$ cat src/rtl/iram_axi_arb_if.sv
// iram_axi_arb_if -- bundle of the two requester ports, the busy flag and the
// AXI4-Lite master channels of the IRAM arbiter.
// The "master" modport is the arbiter's own view: it serves the requesters
// and masters the AXI bus. The "slave" modport is everything around it:
// the two requesters plus the IRAM AXI slave.
interface iram_axi_arb_if #(
   parameter int AW = 32,
   parameter int DW = 32
);
   // requester 0 (core LSU)
   logic            m0_req;
   logic            m0_we;
   logic [AW-1:0]   m0_addr;
   logic [DW-1:0]   m0_wdata;
   logic [DW/8-1:0] m0_wstrb;
   logic            m0_ack;
   logic [DW-1:0]   m0_rdata;

   // requester 1 (debug / loader)
   logic            m1_req;
   logic            m1_we;
   logic [AW-1:0]   m1_addr;
   logic [DW-1:0]   m1_wdata;
   logic [DW/8-1:0] m1_wstrb;
   logic            m1_ack;
   logic [DW-1:0]   m1_rdata;

   logic            busy;

   // AXI4-Lite toward the IRAM slave
   logic [AW-1:0]   awaddr;
   logic [2:0]      awprot;
   logic            awvalid;
   logic            awready;
   logic [DW-1:0]   wdata;
   logic [DW/8-1:0] wstrb;
   logic            wvalid;
   logic            wready;
   logic [1:0]      bresp;
   logic            bvalid;
   logic            bready;
   logic [AW-1:0]   araddr;
   logic [2:0]      arprot;
   logic            arvalid;
   logic            arready;
   logic [DW-1:0]   rdata;
   logic [1:0]      rresp;
   logic            rvalid;
   logic            rready;

   modport master (
      input  m0_req, m0_we, m0_addr, m0_wdata, m0_wstrb,
      output m0_ack, m0_rdata,
      input  m1_req, m1_we, m1_addr, m1_wdata, m1_wstrb,
      output m1_ack, m1_rdata,
      output busy,
      output awaddr, awprot, awvalid, wdata, wstrb, wvalid, bready,
      output araddr, arprot, arvalid, rready,
      input  awready, wready, bresp, bvalid, arready, rdata, rresp, rvalid
   );

   modport slave (
      output m0_req, m0_we, m0_addr, m0_wdata, m0_wstrb,
      input  m0_ack, m0_rdata,
      output m1_req, m1_we, m1_addr, m1_wdata, m1_wstrb,
      input  m1_ack, m1_rdata,
      input  busy,
      input  awaddr, awprot, awvalid, wdata, wstrb, wvalid, bready,
      input  araddr, arprot, arvalid, rready,
      output awready, wready, bresp, bvalid, arready, rdata, rresp, rvalid
   );
endinterface

$ cat src/rtl/iram_axi_arb.sv
// iram_axi_arb -- two-requester arbiter in front of an AXI4-Lite IRAM slave.
// One transaction outstanding at a time; every output except busy is a flop.
// Optional feature: define IRAM_ARB_RR_EN for round-robin arbitration.
// Without it, requester 1 (debug/loader) wins simultaneous requests.
module iram_axi_arb #(
   parameter int AW = 32,
   parameter int DW = 32
) (
   input logic            clk,
   input logic            rst,
   iram_axi_arb_if.master bus
);
   localparam int SW = DW / 8;

   typedef enum logic [2:0] {IDLE, WR, WB, RD, RR} state_t;

   state_t          state_q, state_d;
   logic            win_q, win_d;
   logic [AW-1:0]   awaddr_q, awaddr_d;
   logic [AW-1:0]   araddr_q, araddr_d;
   logic [DW-1:0]   wdata_q, wdata_d;
   logic [SW-1:0]   wstrb_q, wstrb_d;
   logic            wr_valid_q, wr_valid_d;
   logic            bready_q, bready_d;
   logic            arvalid_q, arvalid_d;
   logic            rready_q, rready_d;
   logic            ack0_q, ack0_d;
   logic            ack1_q, ack1_d;
   logic [DW-1:0]   rdata0_q, rdata0_d;
   logic [DW-1:0]   rdata1_q, rdata1_d;

   logic            req0;
   logic            req1;
   logic            pick1;
   logic            sel_we;
   logic [AW-1:0]   sel_addr;
   logic [DW-1:0]   sel_wdata;
   logic [SW-1:0]   sel_wstrb;
   logic            unused_resp;

   // a requester that is being acked this cycle still shows req high; mask it
   assign req0 = bus.m0_req & ~ack0_q;
   assign req1 = bus.m1_req & ~ack1_q;

`ifdef IRAM_ARB_RR_EN
   logic last_q, last_d;

   // last_q = 1 means m1 was granted last, so m0 takes a tie
   assign pick1 = req1 & (~req0 | ~last_q);
`else
   assign pick1 = req1;
`endif

   assign sel_we    = pick1 ? bus.m1_we    : bus.m0_we;
   assign sel_addr  = pick1 ? bus.m1_addr  : bus.m0_addr;
   assign sel_wdata = pick1 ? bus.m1_wdata : bus.m0_wdata;
   assign sel_wstrb = pick1 ? bus.m1_wstrb : bus.m0_wstrb;

   // the slave response codes carry nothing this arbiter acts on
   assign unused_resp = ^{bus.bresp, bus.rresp};

   // next-state and registered-output logic; the state itself records the
   // direction of the latched request, so no separate we flop is kept
   always_comb begin
      state_d    = state_q;
      win_d      = win_q;
      awaddr_d   = awaddr_q;
      araddr_d   = araddr_q;
      wdata_d    = wdata_q;
      wstrb_d    = wstrb_q;
      wr_valid_d = wr_valid_q;
      bready_d   = bready_q;
      arvalid_d  = arvalid_q;
      rready_d   = rready_q;
      ack0_d     = 1'b0;
      ack1_d     = 1'b0;
      rdata0_d   = rdata0_q;
      rdata1_d   = rdata1_q;
`ifdef IRAM_ARB_RR_EN
      last_d     = last_q;
`endif
      case (state_q)
         IDLE: begin
            if (req0 | req1) begin
               win_d = pick1;
`ifdef IRAM_ARB_RR_EN
               last_d = pick1;
`endif
               if (sel_we) begin
                  state_d    = WR;
                  awaddr_d   = sel_addr;
                  wdata_d    = sel_wdata;
                  wstrb_d    = sel_wstrb;
                  wr_valid_d = 1'b1;
               end else begin
                  state_d   = RD;
                  araddr_d  = sel_addr;
                  arvalid_d = 1'b1;
               end
            end
         end
         WR: begin
            if (bus.awready & bus.wready) begin
               state_d    = WB;
               wr_valid_d = 1'b0;
               bready_d   = 1'b1;
            end
         end
         WB: begin
            if (bus.bvalid) begin
               state_d  = IDLE;
               bready_d = 1'b0;
               ack0_d   = ~win_q;
               ack1_d   = win_q;
            end
         end
         RD: begin
            if (bus.arready) begin
               state_d   = RR;
               arvalid_d = 1'b0;
               rready_d  = 1'b1;
            end
         end
         RR: begin
            if (bus.rvalid) begin
               state_d  = IDLE;
               rready_d = 1'b0;
               ack0_d   = ~win_q;
               ack1_d   = win_q;
               if (win_q) begin
                  rdata1_d = bus.rdata;
               end else begin
                  rdata0_d = bus.rdata;
               end
            end
         end
         default: begin
            state_d = IDLE;
         end
      endcase
   end

   // state and output registers with synchronous reset that also aborts
   // any transaction in flight
   always_ff @(posedge clk) begin
      if (rst) begin
         state_q    <= IDLE;
         win_q      <= 1'b0;
         awaddr_q   <= '0;
         araddr_q   <= '0;
         wdata_q    <= '0;
         wstrb_q    <= '0;
         wr_valid_q <= 1'b0;
         bready_q   <= 1'b0;
         arvalid_q  <= 1'b0;
         rready_q   <= 1'b0;
         ack0_q     <= 1'b0;
         ack1_q     <= 1'b0;
         rdata0_q   <= '0;
         rdata1_q   <= '0;
`ifdef IRAM_ARB_RR_EN
         last_q     <= 1'b1;
`endif
      end else begin
         state_q    <= state_d;
         win_q      <= win_d;
         awaddr_q   <= awaddr_d;
         araddr_q   <= araddr_d;
         wdata_q    <= wdata_d;
         wstrb_q    <= wstrb_d;
         wr_valid_q <= wr_valid_d;
         bready_q   <= bready_d;
         arvalid_q  <= arvalid_d;
         rready_q   <= rready_d;
         ack0_q     <= ack0_d;
         ack1_q     <= ack1_d;
         rdata0_q   <= rdata0_d;
         rdata1_q   <= rdata1_d;
`ifdef IRAM_ARB_RR_EN
         last_q     <= last_d;
`endif
      end
   end

   assign bus.busy     = (state_q != IDLE);
   assign bus.m0_ack   = ack0_q;
   assign bus.m1_ack   = ack1_q;
   assign bus.m0_rdata = rdata0_q;
   assign bus.m1_rdata = rdata1_q;

   // AW and W share one valid flop so they can never be raised separately
   assign bus.awaddr  = awaddr_q;
   assign bus.awprot  = 3'b000;
   assign bus.awvalid = wr_valid_q;
   assign bus.wdata   = wdata_q;
   assign bus.wstrb   = wstrb_q;
   assign bus.wvalid  = wr_valid_q;
   assign bus.bready  = bready_q;
   assign bus.araddr  = araddr_q;
   assign bus.arprot  = 3'b000;
   assign bus.arvalid = arvalid_q;
   assign bus.rready  = rready_q;
endmodule

$ cat src/flat_wrapper.sv
// flat-port wrapper written by rule: the top's interface ports become plain ports
module iram_axi_arb_flat 
#(
   parameter int AW = 32,
   parameter int DW = 32
)
  (clk, rst, bus_m0_req, bus_m0_we, bus_m0_addr, bus_m0_wdata, bus_m0_wstrb, bus_m0_ack, bus_m0_rdata, bus_m1_req, bus_m1_we, bus_m1_addr, bus_m1_wdata, bus_m1_wstrb, bus_m1_ack, bus_m1_rdata, bus_busy, bus_awaddr, bus_awprot, bus_awvalid, bus_wdata, bus_wstrb, bus_wvalid, bus_bready, bus_araddr, bus_arprot, bus_arvalid, bus_rready, bus_awready, bus_wready, bus_bresp, bus_bvalid, bus_arready, bus_rdata, bus_rresp, bus_rvalid);
  iram_axi_arb_if #(.AW(AW), .DW(DW)) bus_i ();
  input logic clk;
  input logic rst;
  input wire logic [$bits(bus_i.m0_req)-1:0] bus_m0_req;
  input wire logic [$bits(bus_i.m0_we)-1:0] bus_m0_we;
  input wire logic [$bits(bus_i.m0_addr)-1:0] bus_m0_addr;
  input wire logic [$bits(bus_i.m0_wdata)-1:0] bus_m0_wdata;
  input wire logic [$bits(bus_i.m0_wstrb)-1:0] bus_m0_wstrb;
  output wire logic [$bits(bus_i.m0_ack)-1:0] bus_m0_ack;
  output wire logic [$bits(bus_i.m0_rdata)-1:0] bus_m0_rdata;
  input wire logic [$bits(bus_i.m1_req)-1:0] bus_m1_req;
  input wire logic [$bits(bus_i.m1_we)-1:0] bus_m1_we;
  input wire logic [$bits(bus_i.m1_addr)-1:0] bus_m1_addr;
  input wire logic [$bits(bus_i.m1_wdata)-1:0] bus_m1_wdata;
  input wire logic [$bits(bus_i.m1_wstrb)-1:0] bus_m1_wstrb;
  output wire logic [$bits(bus_i.m1_ack)-1:0] bus_m1_ack;
  output wire logic [$bits(bus_i.m1_rdata)-1:0] bus_m1_rdata;
  output wire logic [$bits(bus_i.busy)-1:0] bus_busy;
  output wire logic [$bits(bus_i.awaddr)-1:0] bus_awaddr;
  output wire logic [$bits(bus_i.awprot)-1:0] bus_awprot;
  output wire logic [$bits(bus_i.awvalid)-1:0] bus_awvalid;
  output wire logic [$bits(bus_i.wdata)-1:0] bus_wdata;
  output wire logic [$bits(bus_i.wstrb)-1:0] bus_wstrb;
  output wire logic [$bits(bus_i.wvalid)-1:0] bus_wvalid;
  output wire logic [$bits(bus_i.bready)-1:0] bus_bready;
  output wire logic [$bits(bus_i.araddr)-1:0] bus_araddr;
  output wire logic [$bits(bus_i.arprot)-1:0] bus_arprot;
  output wire logic [$bits(bus_i.arvalid)-1:0] bus_arvalid;
  output wire logic [$bits(bus_i.rready)-1:0] bus_rready;
  input wire logic [$bits(bus_i.awready)-1:0] bus_awready;
  input wire logic [$bits(bus_i.wready)-1:0] bus_wready;
  input wire logic [$bits(bus_i.bresp)-1:0] bus_bresp;
  input wire logic [$bits(bus_i.bvalid)-1:0] bus_bvalid;
  input wire logic [$bits(bus_i.arready)-1:0] bus_arready;
  input wire logic [$bits(bus_i.rdata)-1:0] bus_rdata;
  input wire logic [$bits(bus_i.rresp)-1:0] bus_rresp;
  input wire logic [$bits(bus_i.rvalid)-1:0] bus_rvalid;
  assign bus_i.m0_req = bus_m0_req;
  assign bus_i.m0_we = bus_m0_we;
  assign bus_i.m0_addr = bus_m0_addr;
  assign bus_i.m0_wdata = bus_m0_wdata;
  assign bus_i.m0_wstrb = bus_m0_wstrb;
  assign bus_m0_ack = bus_i.m0_ack;
  assign bus_m0_rdata = bus_i.m0_rdata;
  assign bus_i.m1_req = bus_m1_req;
  assign bus_i.m1_we = bus_m1_we;
  assign bus_i.m1_addr = bus_m1_addr;
  assign bus_i.m1_wdata = bus_m1_wdata;
  assign bus_i.m1_wstrb = bus_m1_wstrb;
  assign bus_m1_ack = bus_i.m1_ack;
  assign bus_m1_rdata = bus_i.m1_rdata;
  assign bus_busy = bus_i.busy;
  assign bus_awaddr = bus_i.awaddr;
  assign bus_awprot = bus_i.awprot;
  assign bus_awvalid = bus_i.awvalid;
  assign bus_wdata = bus_i.wdata;
  assign bus_wstrb = bus_i.wstrb;
  assign bus_wvalid = bus_i.wvalid;
  assign bus_bready = bus_i.bready;
  assign bus_araddr = bus_i.araddr;
  assign bus_arprot = bus_i.arprot;
  assign bus_arvalid = bus_i.arvalid;
  assign bus_rready = bus_i.rready;
  assign bus_i.awready = bus_awready;
  assign bus_i.wready = bus_wready;
  assign bus_i.bresp = bus_bresp;
  assign bus_i.bvalid = bus_bvalid;
  assign bus_i.arready = bus_arready;
  assign bus_i.rdata = bus_rdata;
  assign bus_i.rresp = bus_rresp;
  assign bus_i.rvalid = bus_rvalid;
  iram_axi_arb #(.AW(AW), .DW(DW)) u_core (.clk(clk), .rst(rst), .bus(bus_i));
endmodule
$ cat config.mk
export PLATFORM = asap7
export DESIGN_NAME = iram_axi_arb_flat
export DESIGN_NICKNAME = d
export VERILOG_FILES = /design/src/rtl/iram_axi_arb_if.sv /design/src/rtl/iram_axi_arb.sv /design/src/flat_wrapper.sv
export SDC_FILE = /design/constraint.sdc
export NUM_CORES = 1
export LEC_CHECK = 0
export BUFFER_PORTS_ARGS = -buffer_cell BUFx4_ASAP7_75t_R
export CAP_MARGIN = 20
export CELL_PAD_IN_SITES_DETAIL_PLACEMENT = 0
export CELL_PAD_IN_SITES_GLOBAL_PLACEMENT = 1
export CORE_UTILIZATION = 35
export CORNER = BC
export CTS_CLUSTER_DIAMETER = 10
export DETAILED_ROUTE_END_ITERATION = 6
export HOLD_SLACK_MARGIN = 6.0
export PLACE_DENSITY = 0.81
export SYNTH_ARGS = -nofsm -noshare
export SYNTH_HDL_FRONTEND = slang
export SYNTH_SLANG_ARGS = --single-unit
$ cat constraint.sdc
# times in ps, capacitances in fF
create_clock -name clk -period 420 [get_ports clk]
set_input_delay 42 -clock clk [delete_from_list [all_inputs] [get_ports clk]]
set_output_delay 42 -clock clk [all_outputs]
set_load 5 [all_outputs]
==> results of run 1 <==
[metal layers]
metal	routed length (um)	up-vias	global-route usage
M3	1530	659	0.185
M1	-	3892	-
M6	0	0	0
M4	341	234	0.0454
M2	1230	5098	0.207
M7	0	-	0
M5	215	0	0.0401
[flip-flops by register name (all words and copies together), names as in the netlist, 3 cells and up]
| register | cells |
|---|---|
| u_core.state_q | 3 |
| u_core.bus.m0_rdata | 32 |
| u_core.bus.wstrb | 4 |
| u_core.bus.awaddr | 32 |
| u_core.bus.araddr | 32 |
| u_core.bus.wdata | 32 |
| u_core.bus.m1_rdata | 32 |
[area by class of cell]
type	count	area, um^2	area share
well taps	134	3.91	0.0247
repair buffers	400	39.6	0.250
clock inverters	4	0.321	0.00202
flip-flops and latches	174	50.8	0.320
tie cells	6	0.262	0.00166
inverters	178	7.80	0.0492
clock buffers	27	6.01	0.0379
multi-input cells	506	49.8	0.314
[through the flow]
stage                     instances  hold WS (ps)  total power [mW]  cell area, um^2  utilization
after floorplan                 964          39.1              1.31              116            -
after global placement         1362          40.4              1.53              150        0.456
after detailed placement       1362          40.5              1.53              150        0.456
after CTS                      1429          11.4              2.18              158        0.483
after global routing           1429          11.1              2.22              158        0.483
final                          1429          14.6              2.16              158        0.483
[kinds of logic after synthesis]
logic type / after synthesis
AO/OA/AOI/OAI: 378
buffers and inverters: 278
flip-flops: 174
other: 1
AND/OR/NAND/NOR: 128
[how the worst max path moves through the flow]
stage,from,to
after CTS,u_core.bus.m1_ack$_SDFF_PP0_,u_core.bus.awaddr[22]$_SDFFE_PP0P_
after floorplan,bus_m1_req,u_core.bus.araddr[10]$_SDFFE_PP0P_
after global routing,u_core.state_q[2]$_SDFFE_PP0P_,u_core.bus.m0_rdata[1]$_SDFFE_PP0P_
after detailed placement,u_core.bus.m1_ack$_SDFF_PP0_,u_core.bus.awaddr[12]$_SDFFE_PP0P_
after global placement,u_core.bus.m1_ack$_SDFF_PP0_,u_core.bus.awaddr[20]$_SDFFE_PP0P_
final,u_core.state_q[2]$_SDFFE_PP0P_,u_core.bus.m1_rdata[1]$_SDFFE_PP0P_
[power breakdown]
part	internal, mW	switching, mW
clock	0.408	0.244
combinational	0.355	0.368
sequential	0.752	0.0369
total	1.52	0.649
[cells in the final DEF, fill, tap and decap left out]
cell type	instances
BUFx4	351
AO21x1	202
INVx1	177
DFFHQNx1	173
OA211x2	166
AND3x1	73
BUFx2	39
NAND2x1	38
BUFx10	16
BUFx3	13
TIELOx1	6
BUFx24	5
AND4x1	4
OR3x1	3
AOI21x1	3
INVx3	3
NAND2x2	2
OR2x2	2
AND2x2	2
OR4x1	2
AOI211x1	2
BUFx4f	2
INVx2	1
AO21x2	1
AO22x1	1
AND2x4	1
AND5x1	1
OA21x2	1
AO32x1	1
AO221x1	1
INVx5	1
BUFx6f	1
DFFHQNx2	1
[worst reg2reg max path: stages, from the launching register on]
cell      delay [ps]
DFFHQNx1          53
INVx1             24
AND4x1            63
NAND2x1           82
OA211x2           61
[timing repair]
action / in CTS / in global routing
endpoints found under the setup margin: 0 / 0
hold buffers: 36 / 0
endpoints found under the hold margin: 69 / 0
==> metrics.csv, run 1 <==
stage,metric,value,unit
yosys,synth.cell_area,116,um^2
placed_design,io_buffers,350,
floorplan,rows,67,
yosys,yosys.area.top_type,DFFHQNx1,
clock_network,ctsRootBufferMaster,BUFx4,
route,vias_per_cell,6.92,
yosys,synth-simple-area-share,0.0985,
hold_path,holdPathStages,4,
floorplan,dieArea,409,um^2
placed_design,post-place-ws,136,ps
setup_path,cp_cell_sequence,INVx1 > AND4x1 > NAND2x1 > OA211x2,
timing,fin_setup_tns,0,ps
clock_network,htreeDepth,4,
yosys,yosysUniqueCellTypes,24,
power_and_ir_drop,power_density,13700,mW/mm^2
yosys,ys_async_sr_fraction,0,
yosys,synth_area_leaders,"DFFHQNx1 (44%), OA211x2 (17%), AO21x1 (15%)",
route,wirelength,3310,um
timing,rsz0062_at_grt,no,
clock_network,cts.sinks,174,
clock_network,cts_max_path_buffers,2,
route,drtAntennaViolNets,0,
setup_path,crit_buf_inv,1,
yosys,synth_xor_area_frac,0,
setup_path,endpoint_kind,flip-flop,
flow_run,drv_cap,0,
setup_path,arrival,345,ps
setup_path,r2r-end,u_core.bus.m1_rdata[1]$_SDFFE_PP0P_,
status,outcome,"complete, no violations",
yosys,yosys.area.top_type_share,0.437,
grt,grt_pass1_vias,9252,
timing,skew,5.16,ps
yosys,yosys.cell_count.top_type,AO21x1,
grt,grt_pass1_wl,5030,um
yosys,ys_ff_latch,174,
yosys,synthCells,959,
setup_path,start_kind,flip-flop,
route,wl_per_cell,2.32,um
clock_network,post-cts-setup-buffers,0,
grt,grtUsageTotal,0.0971,
floorplan,coreArea,328,um^2
placed_design,gp_congestion,0.563,
yosys,synth_flop_cell,DFFHQNx1,
timing,setup_viol,0,
power_and_ir_drop,irDropWorstVdd,4.08,mV
timing,period_minus_slack,287,ps
timing,relSlewSlack,0.387,
setup_path,slowest_stage,NAND2x1,
placed_design,dp_hpwl,2320,um
hold_path,whs_endpoint,u_core.bus.arvalid$_SDFFE_PP0P_,
finish,nNetsFinal,1466,
route,vias,9883,
timing,post-route-period-util,0.684,
setup_path,cp_slowest_stage_delay,80,ps
grt,grt.overflow.total,0,
route,drcViolationCount,0,
setup_path,cp.required,478,ps
yosys,synth_comb_area_leader,compound AO/OA/AOI/OAI gates,
clock_network,cts.repair.resized,0,
clock_network,cts_tree,done,
timing,maxSlewViolCount,0,
power_and_ir_drop,power_leakage,108,nW
setup_path,critPathTopFamily,simple AND/OR/NAND/NOR gates,
yosys,synthAdderAreaFrac,0,
clock_network,clock_latency,64,ps
finish,fillCellCount,1726,
setup_path,cp_max_fo,32,
floorplan,die_w,20.2,um
setup_path,r2r-start,u_core.state_q[2]$_SDFFE_PP0P_,
clock_network,cts_buffers,17,
setup_path,criticalPathCategory,reg2reg,
hold_path,min_from,rst,
setup_path,reg2reg_depth,4,
setup_path,reg2reg_slack,133,ps
floorplan,die_h,20.2,um
clock_network,clkSlewWorstSetupHoldPaths,15,ps
yosys,synth_common_cells,"AO21x1 (203), INVx1 (178), DFFHQNx1 (174)",
route,drtIter0Drc,277,
finish,area_delta_synth_final,36.5,%
timing,layout_setup_ws,133,ps
yosys,yosysWarnings,1,
timing,fmax,3.48,GHz
yosys,syn_avg_cell_area,0.121,um^2
timing,worst_pin_slew,196,ps
yosys,synth-seq-area-share,0.437,
finish,drive_above_1_share,0.469,
finish,num_antenna_cells,0,
floorplan,io_pins,361,
yosys,synth-compound-area-share,0.330,
timing,hold_violations,0,
hold_path,worstHoldPathType,in2reg,
setup_path,cp_num_cells,4,
floorplan,start_util,0.354,
grt,grt_max_degree,86,
route,drt_first_pass_iters,4,
(Power assumes the default switching activity.)
==> run 2, diff against run 1 <==
--- a/config.mk
+++ b/config.mk
@@ -5,6 +5,7 @@
 export SDC_FILE = /design/constraint.sdc
 export NUM_CORES = 1
 export LEC_CHECK = 0
+export ABC_AREA = 1
 export BUFFER_PORTS_ARGS = -buffer_cell BUFx4_ASAP7_75t_R
 export CAP_MARGIN = 20
 export CELL_PAD_IN_SITES_DETAIL_PLACEMENT = 0
@@ -14,7 +15,7 @@
 export CTS_CLUSTER_DIAMETER = 10
 export DETAILED_ROUTE_END_ITERATION = 6
 export HOLD_SLACK_MARGIN = 6.0
-export PLACE_DENSITY = 0.81
+export PLACE_DENSITY = 0.8
 export SYNTH_ARGS = -nofsm -noshare
 export SYNTH_HDL_FRONTEND = slang
 export SYNTH_SLANG_ARGS = --single-unit
==> constraint.sdc (replaced) <==
# times in ps, capacitances in fF
create_clock -name clk -period 265 [get_ports clk]
set_input_delay 26.5 -clock clk [delete_from_list [all_inputs] [get_ports clk]]
set_output_delay 26.5 -clock clk [all_outputs]
set_load 5 [all_outputs]
==> run 2 against run 1 <==
  * Synthesized cell count is 2.8% higher
  * Clock skew grew 0.26 ps
  * Critical path depth is 3 higher
  * Maximum frequency grew 19%
  * Worst hold slack worse by 5.1 ps
  * Via count rose by 7.5%
  * Register-to-register slack worse by 110 ps
  * Cell area rose by 18%
  * Die area grew 5.5%
  * Non-clock buffer count up 256
  * Wire length hardly changed
  * Sequential power up 69%
==> metrics.csv, run 2 <==
stage,metric,value,unit
placed_design,place_area,160,um^2
grt,grt.overflow.total,0,
clock_network,postCtsHoldBufs,278,
floorplan,io_pins,361,
timing,fin_setup_tns,0,ps
route,drt_first_pass_iters,4,
finish,final_common_cell,BUFx4,
route,wirelength,3310,um
placed_design,dp_cells,1427,
status,outcome,"complete, no violations",
route,drcViolationCount,0,
timing,setup_viol,0,
floorplan,die_h,20.8,um
floorplan,rows,69,
power_and_ir_drop,irDropWorstVdd,6.75,mV
clock_network,ctsRootBufferMaster,BUFx4,
grt,grtUsageTotal,0.0939,
clock_network,htreeDepth,4,
clock_network,cts_max_path_buffers,2,
finish,drive_above_1_share,0.462,
timing,post-route-period-util,0.911,
yosys,yosys.area.top_type,DFFHQNx1,
yosys,ys_async_sr_fraction,0,
finish,area_delta_synth_final,51.5,%
clock_network,cts.sinks,174,
setup_path,cp_max_fo,52,
finish,num_antenna_cells,0,
yosys,synth_common_cells,"INVx1 (214), AOI21x1 (175), DFFHQNx1 (174)",
setup_path,criticalPathCategory,reg2reg,
finish,final_cell_mix,"BUFx4 (351), BUFx2 (281), INVx1 (214), AOI21x1 (175), DFFHQNx1 (174)",
yosys,yosysWarnings,1,
grt,grt_max_degree,58,
placed_design,gp_congestion,0.560,
clock_network,cts_tree,done,
clock_network,cts.repair.resized,0,
clock_network,clkSlewWorstSetupHoldPaths,17,ps
power_and_ir_drop,power_density,18800,mW/mm^2
finish,fin_area,187,um^2
floorplan,coreArea,348,um^2
route,vias,10600,
floorplan,dieArea,431,um^2
clock_network,cts_buffers,17,
yosys,synth_flop_cell,DFFHQNx1,
yosys,synthCells,986,
setup_path,endpoint_kind,flip-flop,
grt,grt_pass1_wl,5180,um
timing,worst_pin_slew,181,ps
hold_path,holdPathStages,5,
finish,nNetsFinal,1772,
timing,maxSlewViolCount,0,
power_and_ir_drop,power_leakage,111,nW
timing,skew,5.42,ps
yosys,ys_ff_latch,174,
clock_network,clock_latency,66,ps
route,wl_per_cell,1.90,um
yosys,syn_avg_cell_area,0.125,um^2
route,drtAntennaViolNets,0,
placed_design,dp_hpwl,2390,um
route,drt-m2-wl,1210,um
yosys,yosys.area.top_type_share,0.412,
setup_path,arrival,292,ps
floorplan,die_w,20.8,um
finish,final_cells,1740,
timing,hold_violations,0,
setup_path,reg2reg_depth,7,
route,wl_m4,433,um
placed_design,io_buffers,350,
timing,rsz0062_at_grt,no,
grt,grt_pass1_vias,10400,
flow_run,drv_cap,0,
setup_path,start_kind,flip-flop,
setup_path,cp.required,315,ps
timing,relSlewSlack,0.435,
yosys,synth-seq-area-share,0.412,
route,m3_wirelength,1500,um
yosys,synth.cell_area,123,um^2
route,drtIter0Drc,144,
timing,period_minus_slack,242,ps
route,vias_per_cell,6.11,
finish,finish.utilization,0.536,
power_and_ir_drop,p_total,3.52,mW
timing,fmax,4.14,GHz
clock_network,post-cts-setup-buffers,0,
yosys,yosys.cell_count.top_type,INVx1,
hold_path,worstHoldPathType,in2reg,
yosys,synth_area_leaders,"DFFHQNx1 (41%), AOI21x1 (17%), AOI211x1 (8.9%)",
yosys,yosysUniqueCellTypes,23,
finish,fillCellCount,1685,
floorplan,start_util,0.354,
run 2: cell count changes after synthesis, sizes merged, moves of 3 or more:
cell and change:
AND2 +33, AND3 -34, AND4 -4, AO21 -101, AOI21 +172, AOI211 +61
BUF -23, INV +40, NAND2 -27, NAND3 +4, NOR2 +74, OA211 -164
OAI21 +3
run 2: worst max-delay path, stage by stage (launching register included):
cell and delay [ps]:
DFFHQNx1 57, INVx2 22, NOR2x2 15, NAND2x2 17, NOR2x2 14, BUFx3 41, AO21x1 32, AOI21x1 10
run 2: power by group:
group | total, mW | internal, mW | switching, mW | leakage [nW]
Sequential | 1.33 | 1.22 | 0.103 | 28.4
Combinational | 1.24 | 0.569 | 0.667 | 76.9
Clock | 0.956 | 0.530 | 0.426 | 5.34
run 2: routing by layer:
metal	vias to the layer above	track usage	share of wire
M4	204	0.0519	0.13
M7	-	0	0
M6	0	0	0
M2	5427	0.199	0.36
M5	2	0.0311	0.052
M1	4332	-	-
M3	662	0.180	0.45
run 2: kinds of logic after synthesis:
kind of cell	Yosys count	synth area share
AO/OA/AOI/OAI	348	0.335
buffers and inverters	295	0.128
flip-flops	174	0.412
other	1	0.000355
AND/OR/NAND/NOR	168	0.125
run 2: layout make-up:
type,count,area [um^2],share of cell area
Timing Repair Buffer,656,58.9,0.315
Multi-Input combinational cell,516,56.7,0.303
Sequential cell,174,50.7,0.272
Inverter,218,9.59,0.0514
Clock buffer,22,4.71,0.0252
Tap cell,138,4.02,0.0216
Clock inverter,10,1.87,0.0100
Tie cell,6,0.262,0.00141
run 2: worst paths after layout:
path	from	to	slack, ps
min reg2reg	u_core.bus.wdata[13]$_SDFFE_PP0P_	u_core.bus.wdata[13]$_SDFFE_PP0P_	36
max reg2reg	u_core.state_q[0]$_SDFFE_PP0P_	u_core.bus.awaddr[3]$_SDFFE_PP0P_	23
max	u_core.state_q[0]$_SDFFE_PP0P_	u_core.bus.awaddr[3]$_SDFFE_PP0P_	23
min	bus_rdata[19]	u_core.bus.m0_rdata[19]$_SDFFE_PP0P_	10
run 2: through the flow:
step,worst slack [ps],hold WS [ps]
floorplan,70.4,35.1
global placement,34.9,35.8
detailed placement,33.5,36.1
CTS,29.5,6.05
global route,16.5,6.36
finish,23.5,9.53
==> run 3, diff against run 2 <==
--- a/config.mk
+++ b/config.mk
@@ -10,12 +10,12 @@
 export CAP_MARGIN = 20
 export CELL_PAD_IN_SITES_DETAIL_PLACEMENT = 0
 export CELL_PAD_IN_SITES_GLOBAL_PLACEMENT = 1
-export CORE_UTILIZATION = 35
+export CORE_UTILIZATION = 38
 export CORNER = BC
 export CTS_CLUSTER_DIAMETER = 10
 export DETAILED_ROUTE_END_ITERATION = 6
 export HOLD_SLACK_MARGIN = 6.0
-export PLACE_DENSITY = 0.8
+export PLACE_DENSITY = 0.85
 export SYNTH_ARGS = -nofsm -noshare
 export SYNTH_HDL_FRONTEND = slang
 export SYNTH_SLANG_ARGS = --single-unit
==> run 3 against run 2 <==
  * Critical path depth did not move
  * Setup slack got worse by 5.3 ps
  * Global-route usage rose by 0.44 points
  * Final cell count fell by 1.4%
  * Flip-flop and latch count did not move
  * Cell area fell by 0.19%
  * Wire length fell by 2.8%
  * First-iteration DRC count fell by 19%
  * Via count fell by 2.6%
  * Non-clock buffer count fell by 19
==> metrics.csv, run 3 (same netlist as run 2, synthesis figures left out) <==
stage,metric,value,unit
clock_network,ctsRootBufferMaster,BUFx4,
floorplan,rows,66,
setup_path,cp_max_fo,54,
power_and_ir_drop,p_int,2.28,mW
grt,grt_pass1_wl,5140,um
setup_path,cp_cell_sequence,INVx2 > NOR2x2 > NAND2x2 > NOR2x2 > BUFx24 > AO21x1 > AOI21x1,
power_and_ir_drop,p_comb_frac,0.350,
setup_path,criticalPathCategory,reg2reg,
timing,rsz0062_at_grt,no,
timing,fmax,4.05,GHz
clock_network,htreeDepth,4,
grt,grt_max_degree,57,
finish,nNetsFinal,1753,
timing,hold_violations,0,
setup_path,cp.required,317,ps
timing,fin_setup_tns,0,ps
placed_design,dp_hpwl,2360,um
timing,setup_viol,0,
floorplan,coreArea,319,um^2
grt,grt.overflow.total,0,
floorplan,start_util,0.386,
finish,final_common_cell,BUFx4,
clock_network,post-cts-setup-buffers,0,
route,drt_first_pass_iters,3,
power_and_ir_drop,p_total,3.53,mW
setup_path,slowest_stage,DFFHQNx1,
floorplan,die_w,20.0,um
route,wirelength,3220,um
setup_path,reg2reg_slack,18,ps
power_and_ir_drop,irDropWorstVdd,7.71,mV
finish,drive_above_1_share,0.455,
floorplan,die_h,20.0,um
timing,period_minus_slack,247,ps
timing,relSlewSlack,0.508,
hold_path,whs_endpoint,u_core.bus.m0_rdata[13]$_SDFFE_PP0P_,
grt,grt_pass1_vias,10200,
clock_network,cts_buffers,17,
route,vias,10300,
clock_network,cts_tree,done,
route,wl_per_cell,1.88,um
power_and_ir_drop,power_leakage,111,nW
setup_path,r2r-end,u_core.bus.awaddr[9]$_SDFFE_PP0P_,
power_and_ir_drop,p_seq_frac,0.375,
route,drtAntennaViolNets,0,
setup_path,cp_slowest_stage_delay,56,ps
timing,worst_pin_slew,157,ps
clock_network,clock_latency,62,ps
hold_path,min_from,bus_rdata[13],
timing,post-route-period-util,0.932,
timing,maxSlewViolCount,0,
power_and_ir_drop,swShare,0.355,
finish,final_cell_mix,"BUFx4 (351), BUFx2 (262), INVx1 (214), AOI21x1 (175), DFFHQNx1 (174)",
route,vias_per_cell,6.03,
setup_path,start_kind,flip-flop,
grt,grtUsageTotal,0.0982,
finish,fin_area,186,um^2
finish,final_cells,1715,
power_and_ir_drop,power_frac_clock,0.275,
placed_design,gp_congestion,0.560,
route,drtIter0Drc,116,
clock_network,clkSlewWorstSetupHoldPaths,19,ps
timing,skew,3.25,ps
setup_path,endpoint_kind,flip-flop,
setup_path,r2r-start,u_core.state_q[0]$_SDFFE_PP0P_,
setup_path,reg2reg_depth,7,
finish,num_antenna_cells,0,
setup_path,arrival,299,ps
placed_design,io_buffers,350,
hold_path,holdPathStages,5,
flow_run,drv_cap,0,
floorplan,io_pins,361,
placed_design,place_area,160,um^2
route,drcViolationCount,0,
placed_design,dp_cells,1421,
power_and_ir_drop,switchingPower,1.25,mW
status,outcome,"complete, no violations",
clock_network,cts_max_path_buffers,2,
power_and_ir_drop,power_density,19000,mW/mm^2
clock_network,cts.sinks,174,
floorplan,dieArea,400,um^2
finish,area_delta_synth_final,51.3,%
hold_path,worstHoldPathType,in2reg,
setup_path,crit_top_cell,NOR2x2,
run 3: cell types whose count changed in the layout (fill, tap and decap cells not counted), sizes merged:
| cell | change |
|---|---|
| BUF | -22 |
| CKINVDC | +4 |
| INV | -1 |
run 3: critical path, delay by kind of cell, from the launching register on:
family                 cells  cell delay [ps]
DFF                        1               56
and+or+nand+nor            3               60
AOI/OAI and AO/OA          2               39
buffers and inverters      2               54
run 3: layout make-up:
class                      count  area (um^2)
clock inverter                13         3.38
tap                          132         3.85
tie                            6        0.262
fill                        1618          133
multi-input combinational    516         56.7
timing repair buffer         637         57.8
sequential                   174         50.7
inverter                     218         9.59
clock buffer                  19         4.04
run 3: power groups by stage:
stage | Sequential (mW) | Combinational [mW] | Clock [mW]
final | 1.32 | 1.24 | 0.970
after detailed placement | 1.36 | 1.15 | 0
after global placement | 1.36 | 1.14 | 0
after floorplan | 1.35 | 0.765 | 0
after CTS | 1.33 | 1.24 | 0.983
after global routing | 1.33 | 1.29 | 1.01
run 3: worst max path at each step:
stage / from / to / slack (ps) / depth (start not counted)
after floorplan: u_core.state_q[1]$_SDFFE_PP0P_ / u_core.bus.wdata[14]$_SDFFE_PP0P_ / 70 / 8
after detailed placement: u_core.state_q[1]$_SDFFE_PP0P_ / u_core.bus.awvalid$_SDFFE_PP0P_ / 25 / 7
after CTS: u_core.state_q[0]$_SDFFE_PP0P_ / u_core.bus.awvalid$_SDFFE_PP0P_ / 27 / 7
after global routing: u_core.state_q[0]$_SDFFE_PP0P_ / u_core.bus.awaddr[4]$_SDFFE_PP0P_ / 11 / 7
final: u_core.state_q[0]$_SDFFE_PP0P_ / u_core.bus.awaddr[9]$_SDFFE_PP0P_ / 18 / 7
after global placement: u_core.state_q[0]$_SDFFE_PP0P_ / u_core.bus.awvalid$_SDFFE_PP0P_ / 24 / 7
run 3: per-layer routing:
layer | wire length (um) | global-route usage | up-vias
M4 | 401 | 0.0555 | 193
M3 | 1460 | 0.189 | 609
M7 | 0 | 0 | -
M6 | 0 | 0 | 0
M5 | 172 | 0.0316 | 0
M2 | 1180 | 0.206 | 5251
M1 | - | - | 4294
run 3: metrics by stage:
step	hold WS, ps	util	setup WS [ps]
floorplan	35.1	-	70.4
global placement	35.9	0.500	23.7
detailed placement	36.1	0.500	24.7
CTS	6.39	0.583	27.3
global route	6.92	0.583	11.5
finish	8.44	0.583	18.1
run 3: timing repair:
action / CTS / global route
hold buffers: 261 / 1
endpoints found under the hold margin: 170 / 11
resized for setup: 0 / 0
